## src/rtl/gf_pkg.sv

```systemverilog
// gf_pkg: shared GF(2^m) widths, constants and operand reduction for m = 2..4.
package gf_pkg;
    localparam int ELEM_W  = 4;
    localparam int POLY_W  = 5;
    localparam int MAX_DEG = 4;
    localparam logic [POLY_W-1:0] POLY_X2X1 = 5'b00111;

    function automatic logic [ELEM_W-1:0] gf_reduce(
        input logic [ELEM_W-1:0] value,
        input logic [POLY_W-1:0] poly,
        input logic [2:0]        m
    );
        logic [7:0] v;
        v = {4'b0, value};
        for (int p = ELEM_W - 1; p >= 2; p--)
            if (p >= int'(m) && v[p]) v = v ^ ({3'b0, poly} << (p - int'(m)));
        return v[ELEM_W-1:0];
    endfunction
endpackage

```

## src/rtl/gf_poly_check.sv

```systemverilog
// gf_poly_check: combinational validity check of a degree-m field polynomial.
module gf_poly_check
    import gf_pkg::*;
(
    input  logic [2:0]        m,
    input  logic [POLY_W-1:0] prim_poly,
    output logic              poly_ok
);
    logic [POLY_W-1:0] rem;
    logic              deg_ok;

    always_comb begin
        rem = prim_poly;
        // remainder modulo x^2+x+1 catches the only reducible root-free quartic
        for (int p = POLY_W - 1; p >= 2; p--)
            if (rem[p]) rem = rem ^ (POLY_X2X1 << (p - 2));
        deg_ok  = (m >= 3'd2) && (m <= 3'(MAX_DEG)) && ((prim_poly >> m) == 5'd1);
        poly_ok = deg_ok && prim_poly[0] && (^prim_poly) && (m != 3'(MAX_DEG) || rem != '0);
    end
endmodule

```

## src/rtl/gf_adder4.sv

```systemverilog
// gf_adder4: registered GF(2^m) adder; reduces both operands into the field and XORs them.
module gf_adder4
    import gf_pkg::*;
(
    input  logic              clk,
    input  logic              rst_n,
    input  logic              in_valid,
    input  logic [2:0]        m,
    input  logic [POLY_W-1:0] prim_poly,
    input  logic [ELEM_W-1:0] a,
    input  logic [ELEM_W-1:0] b,
    output logic [ELEM_W-1:0] opelement,
    output logic              out_valid,
    output logic              poly_err
);
    logic              poly_ok;
    logic [ELEM_W-1:0] red_a, red_b, mask, sum;
    logic [ELEM_W-1:0] opelement_d, opelement_q;
    logic              out_valid_d, out_valid_q;
    logic              poly_err_d, poly_err_q;

    gf_poly_check u_check (
        .m         (m),
        .prim_poly (prim_poly),
        .poly_ok   (poly_ok)
    );

    always_comb begin
        red_a       = gf_reduce(a, prim_poly, m);
        red_b       = gf_reduce(b, prim_poly, m);
        mask        = ~(4'hF << m);
        sum         = (red_a ^ red_b) & mask;
        out_valid_d = in_valid;
        opelement_d = in_valid ? (poly_ok ? sum : '0) : opelement_q;
        poly_err_d  = in_valid ? !poly_ok : poly_err_q;
    end

    always_ff @(posedge clk or negedge rst_n) begin
        if (!rst_n) begin
            opelement_q <= '0;
            out_valid_q <= 1'b0;
            poly_err_q  <= 1'b0;
        end else begin
            opelement_q <= opelement_d;
            out_valid_q <= out_valid_d;
            poly_err_q  <= poly_err_d;
        end
    end

    assign opelement = opelement_q;
    assign out_valid = out_valid_q;
    assign poly_err  = poly_err_q;
endmodule

```

## config.mk

```make
export PLATFORM = asap7
export DESIGN_NAME = gf_adder4
export DESIGN_NICKNAME = d
export VERILOG_FILES = /design/src/rtl/gf_pkg.sv /design/src/rtl/gf_poly_check.sv /design/src/rtl/gf_adder4.sv
export SDC_FILE = /design/constraint.sdc
export NUM_CORES = 1
export LEC_CHECK = 0
export ABC_CLOCK_PERIOD_IN_PS = 384
export BUFFER_PORTS_ARGS = -buffer_cell BUFx2_ASAP7_75t_R
export CELL_PAD_IN_SITES_DETAIL_PLACEMENT = 1
export CELL_PAD_IN_SITES_GLOBAL_PLACEMENT = 2
export CORE_MARGIN = 1
export CORE_UTILIZATION = 31
export CORNER = WC
export DETAILED_ROUTE_END_ITERATION = 12
export PLACE_DENSITY_LB_ADDON = 0.1
export REMOVE_ABC_BUFFERS = 1
export SLEW_MARGIN = 20
export SYNTH_ARGS = -nofsm -noshare
export SYNTH_HDL_FRONTEND = slang
export SYNTH_SLANG_ARGS = --single-unit
export TNS_END_PERCENT = 50
```

## constraint.sdc

```tcl
# times in ps, capacitances in fF
create_clock -name clk -period 384 [get_ports clk]
set_input_delay 0 -clock clk [delete_from_list [all_inputs] [get_ports clk]]
set_output_delay 0 -clock clk [all_outputs]
set_load 2 [all_outputs]
```

* Yosys cells after proc, flatten, opt, wreduce, memory -nomap -nowiden *
Cells that the tools add are included.

word-level totals
  bits in registers = 6
  input port bits = 19
  output and inout port bits = 6
  word-level logic and storage cells = 46

operators by class
  add/sub/neg operators = 2
  order comparisons = 4
  equal/unequal tests = 2
  shift-type cells = 4
  muxes and demuxes = 8
  bitwise gates (word level) = 10
  reduce and logical (&&, ||, !) cells = 13

operator list
  kind                                                                    number
  5-bit by 32-bit << shifter with 4-bit output                            2
  4-bit 2-to-1 mux                                                        6
  4-bit bitwise XOR                                                       5
  1-bit logical AND                                                       9
  3-bit NOT                                                               3
  2-bit by 3-bit subtractor with 4-bit output (first input constant)      2
  2-bit by 3-bit >= comparator with 1-bit output (first input constant)   2
  5-bit by 1-bit equality test with 1-bit output (second input constant)  1
  5-bit 2-to-1 mux                                                        1
  5-bit nonzero test                                                      1
  5-bit parity                                                            1
  5-bit by 3-bit right shift with 5-bit output                            1
  4-bit bitwise AND                                                       1
  4-bit NOT                                                               1
  4-bit by 3-bit << shifter with 4-bit output (first input constant)      1
  3-bit by 2-bit >= comparator with 1-bit output (second input constant)  1
  3-bit less-or-equal comparator (second input constant)                  1
  3-bit 2-to-1 mux                                                        1
  3-bit != test (second input constant)                                   1
  1-bit logical NOT                                                       1
  1-bit logical OR                                                        1

* Depth between registers and ports, before layout *
Gate-level depths: netlist (run 1).

  depth after elaboration = 10
  mapped depth = 8
  gate-level depth less buffers = 7

* By module *
From an unflattened synthesis (run 1), not the netlist that was laid out.

unflattened totals
  cell total of the unflattened synthesis = 108
  area total of the unflattened synthesis = 12.364 µm²

modules (own cells, without submodules)
  module         instances  cells each  area an instance (µm²)  seq. area each (µm²)
  gf_adder4      1          95          11.037                  2.274
  gf_poly_check  1          13          1.327                   0.000

* Worst setup path after synthesis (run 1) *
OpenSTA, ideal clock, no wires.

  kind = input to register
  start point = input port m[0]
  end point = register opelement_q[2] (netlist: opelement[2])
  library setup time = 33.3 ps
  arrival time = 289.4 ps
  required time = 350.7 ps
  slack = 61.3 ps
  stages on the path = 7
  path buffers = 2
  cell sequence = BUFx2 AND3x1 AO32x1 XNOR2x2 XOR2x2 AO32x1 BUFx2

between the ends
  cells in the longest elaborated chain, start to end = 9
  elaborated cells between the ends (all ways) = 34
  those cells by class = add/sub (2); order compare (4); eq/ne (2); shift (4); mux (5); bitwise (7); reduce/logical (10)

ends and longest elaborated chain
  what                                                           line             text
  start: declaration                                             gf_adder4.sv:8   input logic [2:0] m,
  2-bit by 3-bit subtractor with 4-bit output                    gf_pkg.sv:16     if (p >= int'(m) && v[p]) v = v ^ ({3'b0, poly} << (p - int'(m)));
  5-bit by 32-bit << shifter with 4-bit output                   gf_pkg.sv:16
  4-bit bitwise XOR                                              gf_pkg.sv:16
  4-bit 2-to-1 mux                                               gf_pkg.sv:16
  4-bit bitwise XOR / 1-bit logical AND (equally long branches)  gf_pkg.sv:16
  4-bit 2-to-1 mux                                               gf_pkg.sv:16
  4-bit bitwise XOR                                              gf_adder4.sv:32  sum = (red_a ^ red_b) & mask;
  4-bit bitwise AND                                              gf_adder4.sv:32
  4-bit 2-to-1 mux (*)                                           gf_adder4.sv:34  opelement_d = in_valid ? (poly_ok ? sum : '0) : opelement_q;
  end signal: assignment                                         gf_adder4.sv:44  opelement_q <= opelement_d;
  end: declaration                                               gf_adder4.sv:18  logic [ELEM_W-1:0] opelement_d, opelement_q;

Every way passes the cells marked *; elsewhere a longest branch is shown, timed or not.
A chain may end at the register's enable or synchronous reset.

* Worst setup path after layout (run 1) *
  start point = input port prim_poly[2]
  end point = register opelement_q[1] (netlist: opelement[1])

between the ends
  cells in the longest elaborated chain, start to end = 10
  elaborated cells between the ends (all ways) = 30
  those cells by class = eq/ne (1); shift (3); mux (8); bitwise (9); reduce/logical (9)

ends and longest elaborated chain
  what                                                                                  line             text
  start: declaration                                                                    gf_adder4.sv:9   input logic [POLY_W-1:0] prim_poly,
  branches (longest 9 deep; another with 5-bit by 32-bit << shifter with 4-bit output)  --
  4-bit 2-to-1 mux (*)                                                                  gf_adder4.sv:34

Every way passes the cells marked *.

==> out/metrics.yaml, run 1 <==
run_status:
  run_status: "complete, no violations"
floorplan:
  die_area_um2: 60.2
  die_h_um: 7.76
  core_area_um2: 32.5
  io_pins: 25
  start_util_pct: 31.7
  dieWidth_um: 7.76
  rows: 21
timing:
  finClkSkew_ps: 0
  post-route-min-period_ps: 307
  fin_crit_sh_pct: 80.0
  final_max_slew_viol_count: 0
  finalHoldViolCount: 0
  setup_violations: 0
  max_freq_mhz: 3250
  slew-limit-headroom_pct: 75.2
  fin_setup_tns_ps: 0
  rsz0062_at_grt: "no"
  setup_ws_ps: 76.6
  tightest_slew_ps: 79.4
yosys:
  synth_comb_area_leader: "compound AO/OA/AOI/OAI gates"
  synth-compound-area-share_pct: 26.5
  synth.distinct_cells: 26
  synth-adder-area-share_pct: 0
  yosys_warnings: 1
  synth_top_area_cell: "DFFASRHQNx1"
  synthSimpleGateAreaFrac_pct: 21.2
  avgSynthCellArea_um2: 0.120
  synth_top_area_share_pct: 22.1
  ys_ff_latch: 6
  synth_cells: 86
  yosysSeqAreaShare_pct: 22.1
  synth_xor_area_share_pct: 20.8
  syn_area_um2: 10.3
  synth.area.top_cells: "DFFASRHQNx1, AO21x1, XNOR2x2"
clocking:
  clock_sinks: 6
  numCtsBuffers: 3
  cts_root_buffer: "BUFx2"
  post_cts_resized: 0
  clk_transition_reported_paths_ps: 18
  cts.path.max_buffers: 2
  cts_tree: "built"
  cts_max_level: 1
  clock_latency_ps: 51
worst_setup_path:
  cp-end-kind: "register"
  start_kind: "primary input"
  endpoint: "opelement[1]"
  crit_start: "prim_poly[2]"
  critPathKind: "in -> reg"
  regToRegSetupSlack_ps: 206
  rr_endpoint: "opelement[1]"
  crit_arrival_ps: 348
  r2r_start: "opelement[1]"
  cp_max_fo: 4
  r2r_cells: 2
  required_ps: 425
finish:
  fillers: 239
  syn2layout_area_growth_pct: 38.0
  multiInputGateArea_um2: 7.06
  fin_nets: 146
  n_antenna_cell: 0
  regArea_um2: 2.27
  layout-drive-gt1-share_pct: 46.4
placement:
  dp_hpwl_um: 192
  io_buffer_count: 24
  place.gp.congestion: 0.483
  dp_slack_ps: 23.6
routing:
  wirelength_um: 212
  viasPerCell: 5.14
  vias: 859
  antenna_left: 0
  first_iter_violations: 8
  routedWlPerCell_um: 1.27
  wl_m4_um: 20
  m2_length_um: 76
  drc: 0
  drtPass1Iterations: 2
  wl_m3_um: 100
pwr:
  cellPowerDensity_mw_per_mm2: 3040
  leakage_nw: 139
  swShare_pct: 34.6
  pwr-share-clk_pct: 24.9
  switching_power_mw: 0.0149
  seq_power_share_pct: 24.3
  internal_power_mw: 0.0282
  comb_power_share_pct: 50.8
  max-vdd-ir-drop_v: 0.00138
grt:
  track_usage_pct: 4.86
  grt_pass1_vias: 929
  grt_max_degree: 9
  grt_pass1_wl_um: 379
  grt-ovfl-total: 0
hold_path:
  hold_path.class: "in -> reg"
  hp-start: "in_valid"
run:
  max_cap_violations: 0
## synthesized netlist by cell type (all sizes together)
cell / number
OA21: 4
NOR3: 2
AND3: 6
XOR2: 4
AO21: 10
NAND2: 2
AO32: 3
OAI21: 3
TIEHI: 1
OA211: 1
BUF: 4
INV: 14
DFFASRHQN: 6
AO221: 1
AND4: 2
XNOR2: 9
AOI21: 3
AND5: 1
OR5: 1
AND2: 5
AO22: 1
OR4: 1
NOR2: 2
## cell type report
type	count	area share, %
Tie cell	6	1.85
Tap cell	42	8.62
Sequential cell	6	16.0
Clock buffer	3	1.54
Multi-Input combinational cell	61	49.7
Timing Repair Buffer	35	18.0
Inverter	14	4.31
## routing by layer
| metal | GRT usage (%) | share of wire [%] | vias to the layer above |
|---|---|---|---|
| M5 | 2.47 | 6.6 | 0 |
| M7 | 0 | 0 | - |
| M6 | 0 | 0 | 0 |
| M2 | 9.63 | 36 | 450 |
| M3 | 9.70 | 47 | 35 |
| M4 | 2.10 | 9.4 | 15 |
| M1 | - | - | 359 |
## flip-flops by register name, indices dropped and copies added, names as in the netlist
name	cells
poly_err	1
opelement	4
out_valid	1
## layout by cell type, fill, tap and decap left out, drive strengths merged, types with 2 or more instances in the layout
cell and count:
BUF 38, NOR2 2, XOR2 4, DFFASRHQN 6, TIEHI 6, AO32 3, XNOR2 9, AND2 5
AOI21 3, OA21 4, INV 14, AO21 10, AND4 2, OAI21 3, AND3 6, NOR3 2
NAND2 2
## cell families (layout without fill, tap and decap cells)
group	after synthesis	count (layout)
AO/OA/AOI/OAI	26	26
AND/OR/NAND/NOR	22	22
buffers and inverters	18	52
XOR/XNOR	13	13
flip-flops	6	6
other	1	6
## critical path: stages
cell     delay [ps]
BUFx2            34
XNOR2x1          42
XNOR2x1          34
OR5x1            74
AND4x2           36
OA211x2          53
OA21x2           28
AO221x1          46
## power groups by stage
stage,Combinational (mW),Sequential (mW),Clock (mW)
after detailed placement,0.0215,0.0107,0
after CTS,0.0222,0.0105,0.0111
after global placement,0.0214,0.0107,0
final,0.0220,0.0105,0.0108
after floorplan,0.0142,0.0107,0
after global routing,0.0233,0.0105,0.0117
## per-stage QoR
step / util [%] / std cells / area (um2) / total power, mW / hold slack (ps)
6_report: 43.8 / 167 / 14.2 / 0.0432 / 7.75
5_1_grt: 43.8 / 167 / 14.2 / 0.0455 / 6.59
4_1_cts: 43.8 / 167 / 14.2 / 0.0438 / 7.28
3_5_place_dp: 42.0 / 159 / 13.6 / 0.0322 / -1.01
3_3_place_gp: 42.0 / 159 / 13.6 / 0.0321 / -1.30
2_1_floorplan: - / 87 / 10.2 / 0.0248 / -28.2
## repair_timing
action | 4_1_cts | 5_1_grt
hold buffers | 5 | 0
endpoints found under the hold margin | 8 | 0
setup buffers | 0 | 0
## worst min path at each step
| stage | to | slack (ps) | depth (start not counted) |
|---|---|---|---|
| detailed placement | out_valid | -1 | 1 |
| finish | out_valid | 8 | 3 |
| global placement | poly_err | -1 | 1 |
| floorplan | opelement[0] | -28 | 0 |
| global route | out_valid | 7 | 3 |
| CTS | out_valid | 7 | 3 |
Power figures use the tool's default switching activity.
==> inputs of run 2 (changes only) <==
ABC_CLOCK_PERIOD_IN_PS = 315   (was 384)
clock period = 315 ps   (was 384 ps; I/O delays follow)
==> run 2 against run 1 <==
Against the previous run:
- global-route usage increased by 0.32 points
- via count increased by 5.2%
- largest power group unchanged
- wire length increased by 10%
==> out/metrics.yaml, run 2 (synthesis gave the netlist of run 1 again) <==
placement:
  io_buffer_count: 24  # unchanged
  place.gp.congestion: 0.481  # -0.41%
  dp_hpwl_um: 211  # +9.8%
  dp_slack_ps: -41.1  # -64.7 ps
  dp.cells: 172  # +8.2%
floorplan:
  die_area_um2: 60.2  # unchanged
  rows: 21  # unchanged
  dieWidth_um: 7.76  # unchanged
  start_util_pct: 31.7  # unchanged
  io_pins: 25  # unchanged
  core_area_um2: 32.5  # unchanged
  die_h_um: 7.76  # unchanged
clocking:
  numCtsBuffers: 3  # unchanged
  postCtsHoldBufs: 5  # unchanged
  cts.path.max_buffers: 2  # unchanged
  postCtsSetupRepairBufs: 0  # unchanged
  cts_max_level: 1  # unchanged
  clk_transition_reported_paths_ps: 19  # about the same
  clock_latency_ps: 52  # about the same
  cts_root_buffer: "BUFx2"
  post_cts_resized: 0  # unchanged
  clock_sinks: 6  # unchanged
  cts_tree: "built"
hold_path:
  hold_path.class: "in -> reg"
worst_setup_path:
  start_kind: "primary input"
  crit_slowest_cell: "XNOR2x2"
  critPathKind: "in -> reg"
  cp_max_fo: 7  # +3
  critPathTopFamily: "compound AO/OA/AOI/OAI gates"
  required_ps: 358  # -68 ps
  crit_path_max_incr_delay_ps: 62  # -12 ps
  crit_arrival_ps: 343  # -5 ps
  path_cells: "BUFx2, INVx1, BUFx2, AO32x1, XNOR2x2, OA21x2, OA21x2, AO221x1"
  worst-path-buf-inv: 3  # +2
  cp-end-kind: "register"
finish:
  n_antenna_cell: 0  # unchanged
  syn2layout_area_growth_pct: 48.0
  largest_reg_flops: 4  # unchanged
  stdcell_count: 180  # +7.8%
  layout_common_cells: "BUFx2, INVx1, AO21x1"
  fin_nets: 159  # +8.9%
  final_common_cell: "BUFx2"
  fillers: 264  # +10%
  layout-drive-gt1-share_pct: 51.4  # +5.0 points
timing:
  post-route-min-period_ps: 301
  setup_violations: 0  # unchanged
  tightest_slew_ps: 69.1  # -10.3 ps
  fin_setup_tns_ps: 0  # unchanged
  setup_ws_ps: 14.1  # -62.6 ps
  finalHoldViolCount: 0  # unchanged
  rsz0062_at_grt: "no"
  fin_crit_sh_pct: 95.5
  max_freq_mhz: 3320
  slew-limit-headroom_pct: 78.4  # +3.2 points
  final_max_slew_viol_count: 0  # unchanged
  finClkSkew_ps: 0  # unchanged
pwr:
  power_mw: 0.0561  # +30%
  max-vdd-ir-drop_v: 0.00212  # +54%
  leakage_nw: 156  # +12%
  cellPowerDensity_mw_per_mm2: 3680  # +21%
routing:
  viasPerCell: 5.02  # -2.4%
  drtPass1Iterations: 2  # unchanged
  vias: 904  # +5.2%
  drc: 0  # unchanged
  routedWlPerCell_um: 1.30  # +2.4%
  antenna_left: 0  # unchanged
  first_iter_violations: 8  # unchanged
  wirelength_um: 234  # +10%
grt:
  track_usage_pct: 5.18  # +0.32 points
  grt_max_degree: 8  # -1
  grt-ovfl-total: 0  # unchanged
  grt_pass1_wl_um: 392  # +3.4%
  grt_pass1_vias: 1008  # +8.5%
run_status:
  run_status: "complete, no violations"
run:
  max_cap_violations: 0  # unchanged
-- run 2: cell count changes in the layout (fill, tap and decap cells not counted) --
cell    change
BUFx2      +11
BUFx6f      +1
BUFx3       +1
-- run 2: area by class of cell --
class                      instances  area, um2  area share, %
tap                               42       1.22           8.04
tie                                6      0.262           1.72
multi-input combinational         61       7.06           46.3
inverter                          14      0.612           4.02
timing repair buffer              48       3.59           23.5
sequential                         6       2.27           14.9
clock buffer                       3      0.219           1.44
-- run 2: power breakdown --
group	switching (mW)	internal (mW)	leakage (nW)	total [mW]
clock network	0.00610	0.00750	2.83	0.0136
logic	0.0132	0.0164	140	0.0297
registers	0.000254	0.0125	12.8	0.0128
total	0.0195	0.0365	156	0.0561
-- run 2: path summary, 6_finish.rpt --
| path | to | from | slack (ps) | depth (start not counted) |
|---|---|---|---|---|
| min in group asynchronous | out_valid | rst_n | 10 | 4 |
| hold / removal | out_valid | in_valid | 6 | 3 |
| hold reg to reg | poly_err | poly_err | 84 | 1 |
| max in group asynchronous | opelement[1] | rst_n | 288 | 4 |
| setup / recovery | opelement[1] | m[2] | 14 | 8 |
| setup reg to reg | opelement[1] | opelement[1] | 139 | 2 |
-- run 2: metrics by stage --
stage	hold slack, ps	utilization, %	instance area [um2]
3_3_place_gp	-1.31	45.1	14.7
5_1_grt	6.64	46.9	15.2
6_report	6.10	46.9	15.2
4_1_cts	5.87	46.9	15.2
2_1_floorplan	-28.2	-	10.2
3_5_place_dp	-1.04	45.1	14.7
-- run 2: worst reg2reg max path: stages (launching register included) --
cell and delay, ps:
DFFASRHQNx1 84, INVx1 22, AO221x1 42
-- run 2: per-layer routing --
layer	GRT usage (%)	vias to the layer above	wire, um
M7	0	-	0
M2	9.25	468	86
M3	11.2	35	116
M4	2.03	15	15
M5	2.83	0	15
M6	0	0	0
M1	-	386	-
==> inputs of run 3 (changes only) <==
CORE_UTILIZATION = 32   (was 31)
CTS_CLUSTER_SIZE = 20   (was not set)
SETUP_SLACK_MARGIN = 40.0   (was not set)
SYNTH_HIERARCHICAL = 1   (was not set)
SYNTH_MINIMUM_KEEP_SIZE = 0   (was not set)
==> run 3 against run 2 <==
Against the previous run:
- largest cell class unchanged
- global-route usage up 0.69 points
- sequential cell count is the same
- sequential power decreased by 7%
- combinational power is 24% higher
- wire length increased by 28%
- synthesized area rose by 20%
- first-iteration DRC count is 63% lower
- clock power down 3%
- sequential share of layout area decreased by 2.9 points
- fmax down 1.7%
- die area rose by 12%
- core utilization rose by 4.7 points
==> out/metrics.yaml, run 3 <==
worst_setup_path:
  crit_slowest_cell: "OR4x1"
  worst-path-buf-inv: 2  # -1
  critPathTopFamily: "compound AO/OA/AOI/OAI gates"
  path_cells: "BUFx12f, INVx5, OR3x1, OA22x2, OR4x1, OA221x2, OA211x2, AO221x1"
  crit_path_max_incr_delay_ps: 64  # about the same
  start_kind: "primary input"
  cp_max_fo: 5  # -2
  required_ps: 358  # about the same
  cp-end-kind: "register"
  crit_arrival_ps: 349  # +5 ps
  critPathKind: "in -> reg"
routing:
  vias: 1153  # +28%
  drc: 0  # unchanged
  wl_m4_um: 22  # +47%
  antenna_left: 0  # unchanged
  m2_length_um: 111  # +29%
  routedWlPerCell_um: 1.41  # +8.3%
  drtPass1Iterations: 3  # +1
  wirelength_um: 300  # +28%
  viasPerCell: 5.41  # +7.8%
  wl_m3_um: 149  # +28%
  first_iter_violations: 3  # -5
placement:
  place.gp.congestion: 0.470  # -2.2%
  dp_slack_ps: -76.4  # -35.3 ps
  io_buffer_count: 24  # unchanged
  dp_hpwl_um: 252  # +20%
finish:
  largest_reg_flops: 4  # unchanged
  final_util_pct: 51.6  # +4.7 points
  layout_common_cells: "BUFx2, INVx1, AO21x1, OA21x2"
  multiInputGateArea_um2: 8.65  # +23%
  layout-drive-gt1-share_pct: 56.2  # +4.8 points
  final_common_cell: "BUFx2"
  fillers: 295  # +12%
  n_antenna_cell: 0  # unchanged
  syn2layout_area_growth_pct: 52.7
  fin_nets: 190  # +19%
  regArea_um2: 2.27  # unchanged
timing:
  fin_crit_sh_pct: 97.2  # +1.6 points
  rsz0062_at_grt: "yes"
  final_max_slew_viol_count: 0  # unchanged
  slew-limit-headroom_pct: 70.2  # -8.2 points
  setup_violations: 0  # unchanged
  post-route-min-period_ps: 306  # +5.14 ps
  finalHoldViolCount: 0  # unchanged
  finClkSkew_ps: 0  # unchanged
  setup_ws_ps: 8.94  # -5.14 ps
  fin_setup_tns_ps: 0  # unchanged
  max_freq_mhz: 3270  # -1.7%
  tightest_slew_ps: 95.2  # +26.1 ps
yosys:
  avgSynthCellArea_um2: 0.114  # -4.3%
  yosysSeqAreaShare_pct: 18.4  # -3.7 points
  syn_area_um2: 12.4  # +20%
  yosysMostFrequentCell: "INVx1"
  synthTopCellsByCount: "INVx1, AO21x1, OA21x2"
  yosys_warnings: 33  # +32
  synth_cells: 108  # +26%
  synth.distinct_cells: 34  # +31%
  async_flop_share_pct: 100  # unchanged
  ys_ff_latch: 6  # unchanged
  synth.area.top_cells: "DFFASRHQNx1, XNOR2x2, INVx1"
  synth_top_area_share_pct: 18.4  # -3.7 points
  synth_top_area_cell: "DFFASRHQNx1"
  synth_ff_type: "DFFASRHQNx1"
pwr:
  power_mw: 0.0620  # +10%
  leakage_nw: 219  # +40%
  cellPowerDensity_mw_per_mm2: 3280  # -11%
  max-vdd-ir-drop_v: 0.000824  # -61%
clocking:
  numCtsBuffers: 3  # unchanged
  clk_transition_reported_paths_ps: 18  # about the same
  cts.path.max_buffers: 2  # unchanged
  clock_latency_ps: 52  # about the same
  cts_root_buffer: "BUFx2"
  clock_sinks: 6  # unchanged
  cts_max_level: 1  # unchanged
  cts_tree: "built"
grt:
  track_usage_pct: 5.88  # +0.69 points
  grt_max_degree: 7  # -1
  grt_pass1_wl_um: 508  # +30%
  grt-ovfl-total: 0  # unchanged
  grt_pass1_vias: 1210  # +20%
run_status:
  run_status: "complete, no violations"
floorplan:
  dieWidth_um: 8.22  # +5.8%
  die_area_um2: 67.5  # +12%
  io_pins: 25  # unchanged
  rows: 22  # +4.8%
  die_h_um: 8.22  # +5.8%
  start_util_pct: 33.8  # +2.1 points
  core_area_um2: 36.6  # +13%
run:
  max_cap_violations: 0  # unchanged
hold_path:
  hold_path.class: "in -> async"
-- run 3: cell count changes after synthesis, moves of 2 or more --
cell     change
NAND2x1      +4
XOR2x2       -2
OR3x1        +6
BUFx2        -2
AOI21x1      -3
AND3x1       -2
AND4x1       +2
AO21x1       -2
OA211x2      +2
OA21x2       +3
INVx1        +5
XNOR2x1      -3
BUFx6f       +2
OR2x2        +2
-- run 3: worst min-delay path, delay by kind of cell --
kind | cells | cell delay, ps
buffers and inverters | 4 | 100
-- run 3: metrics by stage --
stage,cell area [um2],hold slack [ps],instances
finish,18.9,10.6,213
global route,18.9,13.3,213
CTS,18.5,8.80,212
detailed placement,17.0,-1.62,200
global placement,17.0,-1.36,200
floorplan,12.0,-28.2,108
-- run 3: final timing paths --
| path | startpoint | to | slack (ps) | depth (start not counted) |
|---|---|---|---|---|
| max | m[0] | opelement[3] | 9 | 8 |
| max in group asynchronous | rst_n | opelement[2] | 287 | 4 |
| max reg2reg | opelement[3] | opelement[3] | 136 | 2 |
| min reg2reg | opelement[2] | opelement[2] | 84 | 1 |
| min in group clk | in_valid | out_valid | 21 | 3 |
| min | rst_n | opelement[0] | 11 | 4 |
-- run 3: kinds of logic (layout without fill, tap and decap cells) --
kind of cell,count (synthesis),count (layout),synth area share (%)
buffers and inverters,26,82,12.3
xor gates and xnor gates,9,9,11.8
and+or+nand+nor,34,34,26.9
DFF,6,6,18.4
AOI/OAI and AO/OA,32,32,30.3
other,1,6,0.354
-- run 3: layout make-up --
class | count | share of cell area (%)
clock buffer | 3 | 1.16
inverter | 21 | 5.56
multi-input combinational | 75 | 45.8
sequential | 6 | 12.0
tap | 44 | 6.80
tie | 6 | 1.39
timing repair buffer | 58 | 27.3
-- run 3: repair_timing --
action,CTS,global route
setup endpoints to repair,4,4
cloned,1,0
gates resized for setup,19,8
pin swaps,13,9
hold buffers,5,0
hold endpoints to repair,9,0
setup buffers,3,1
-- run 3: power breakdown --
group	switching [mW]	internal, mW
registers	0.000112	0.0118
logic	0.0161	0.0205
clock network	0.00574	0.00749
total	0.0220	0.0398
-- run 3: per-layer routing --
layer,up-vias,global-route usage [%],share of wire [%]
M1,486,-,-
M2,602,11.6,37
M3,49,12.4,50
M4,16,1.78,7.3
M5,0,2.90,5.7
M6,0,0,0
M7,-,0,0
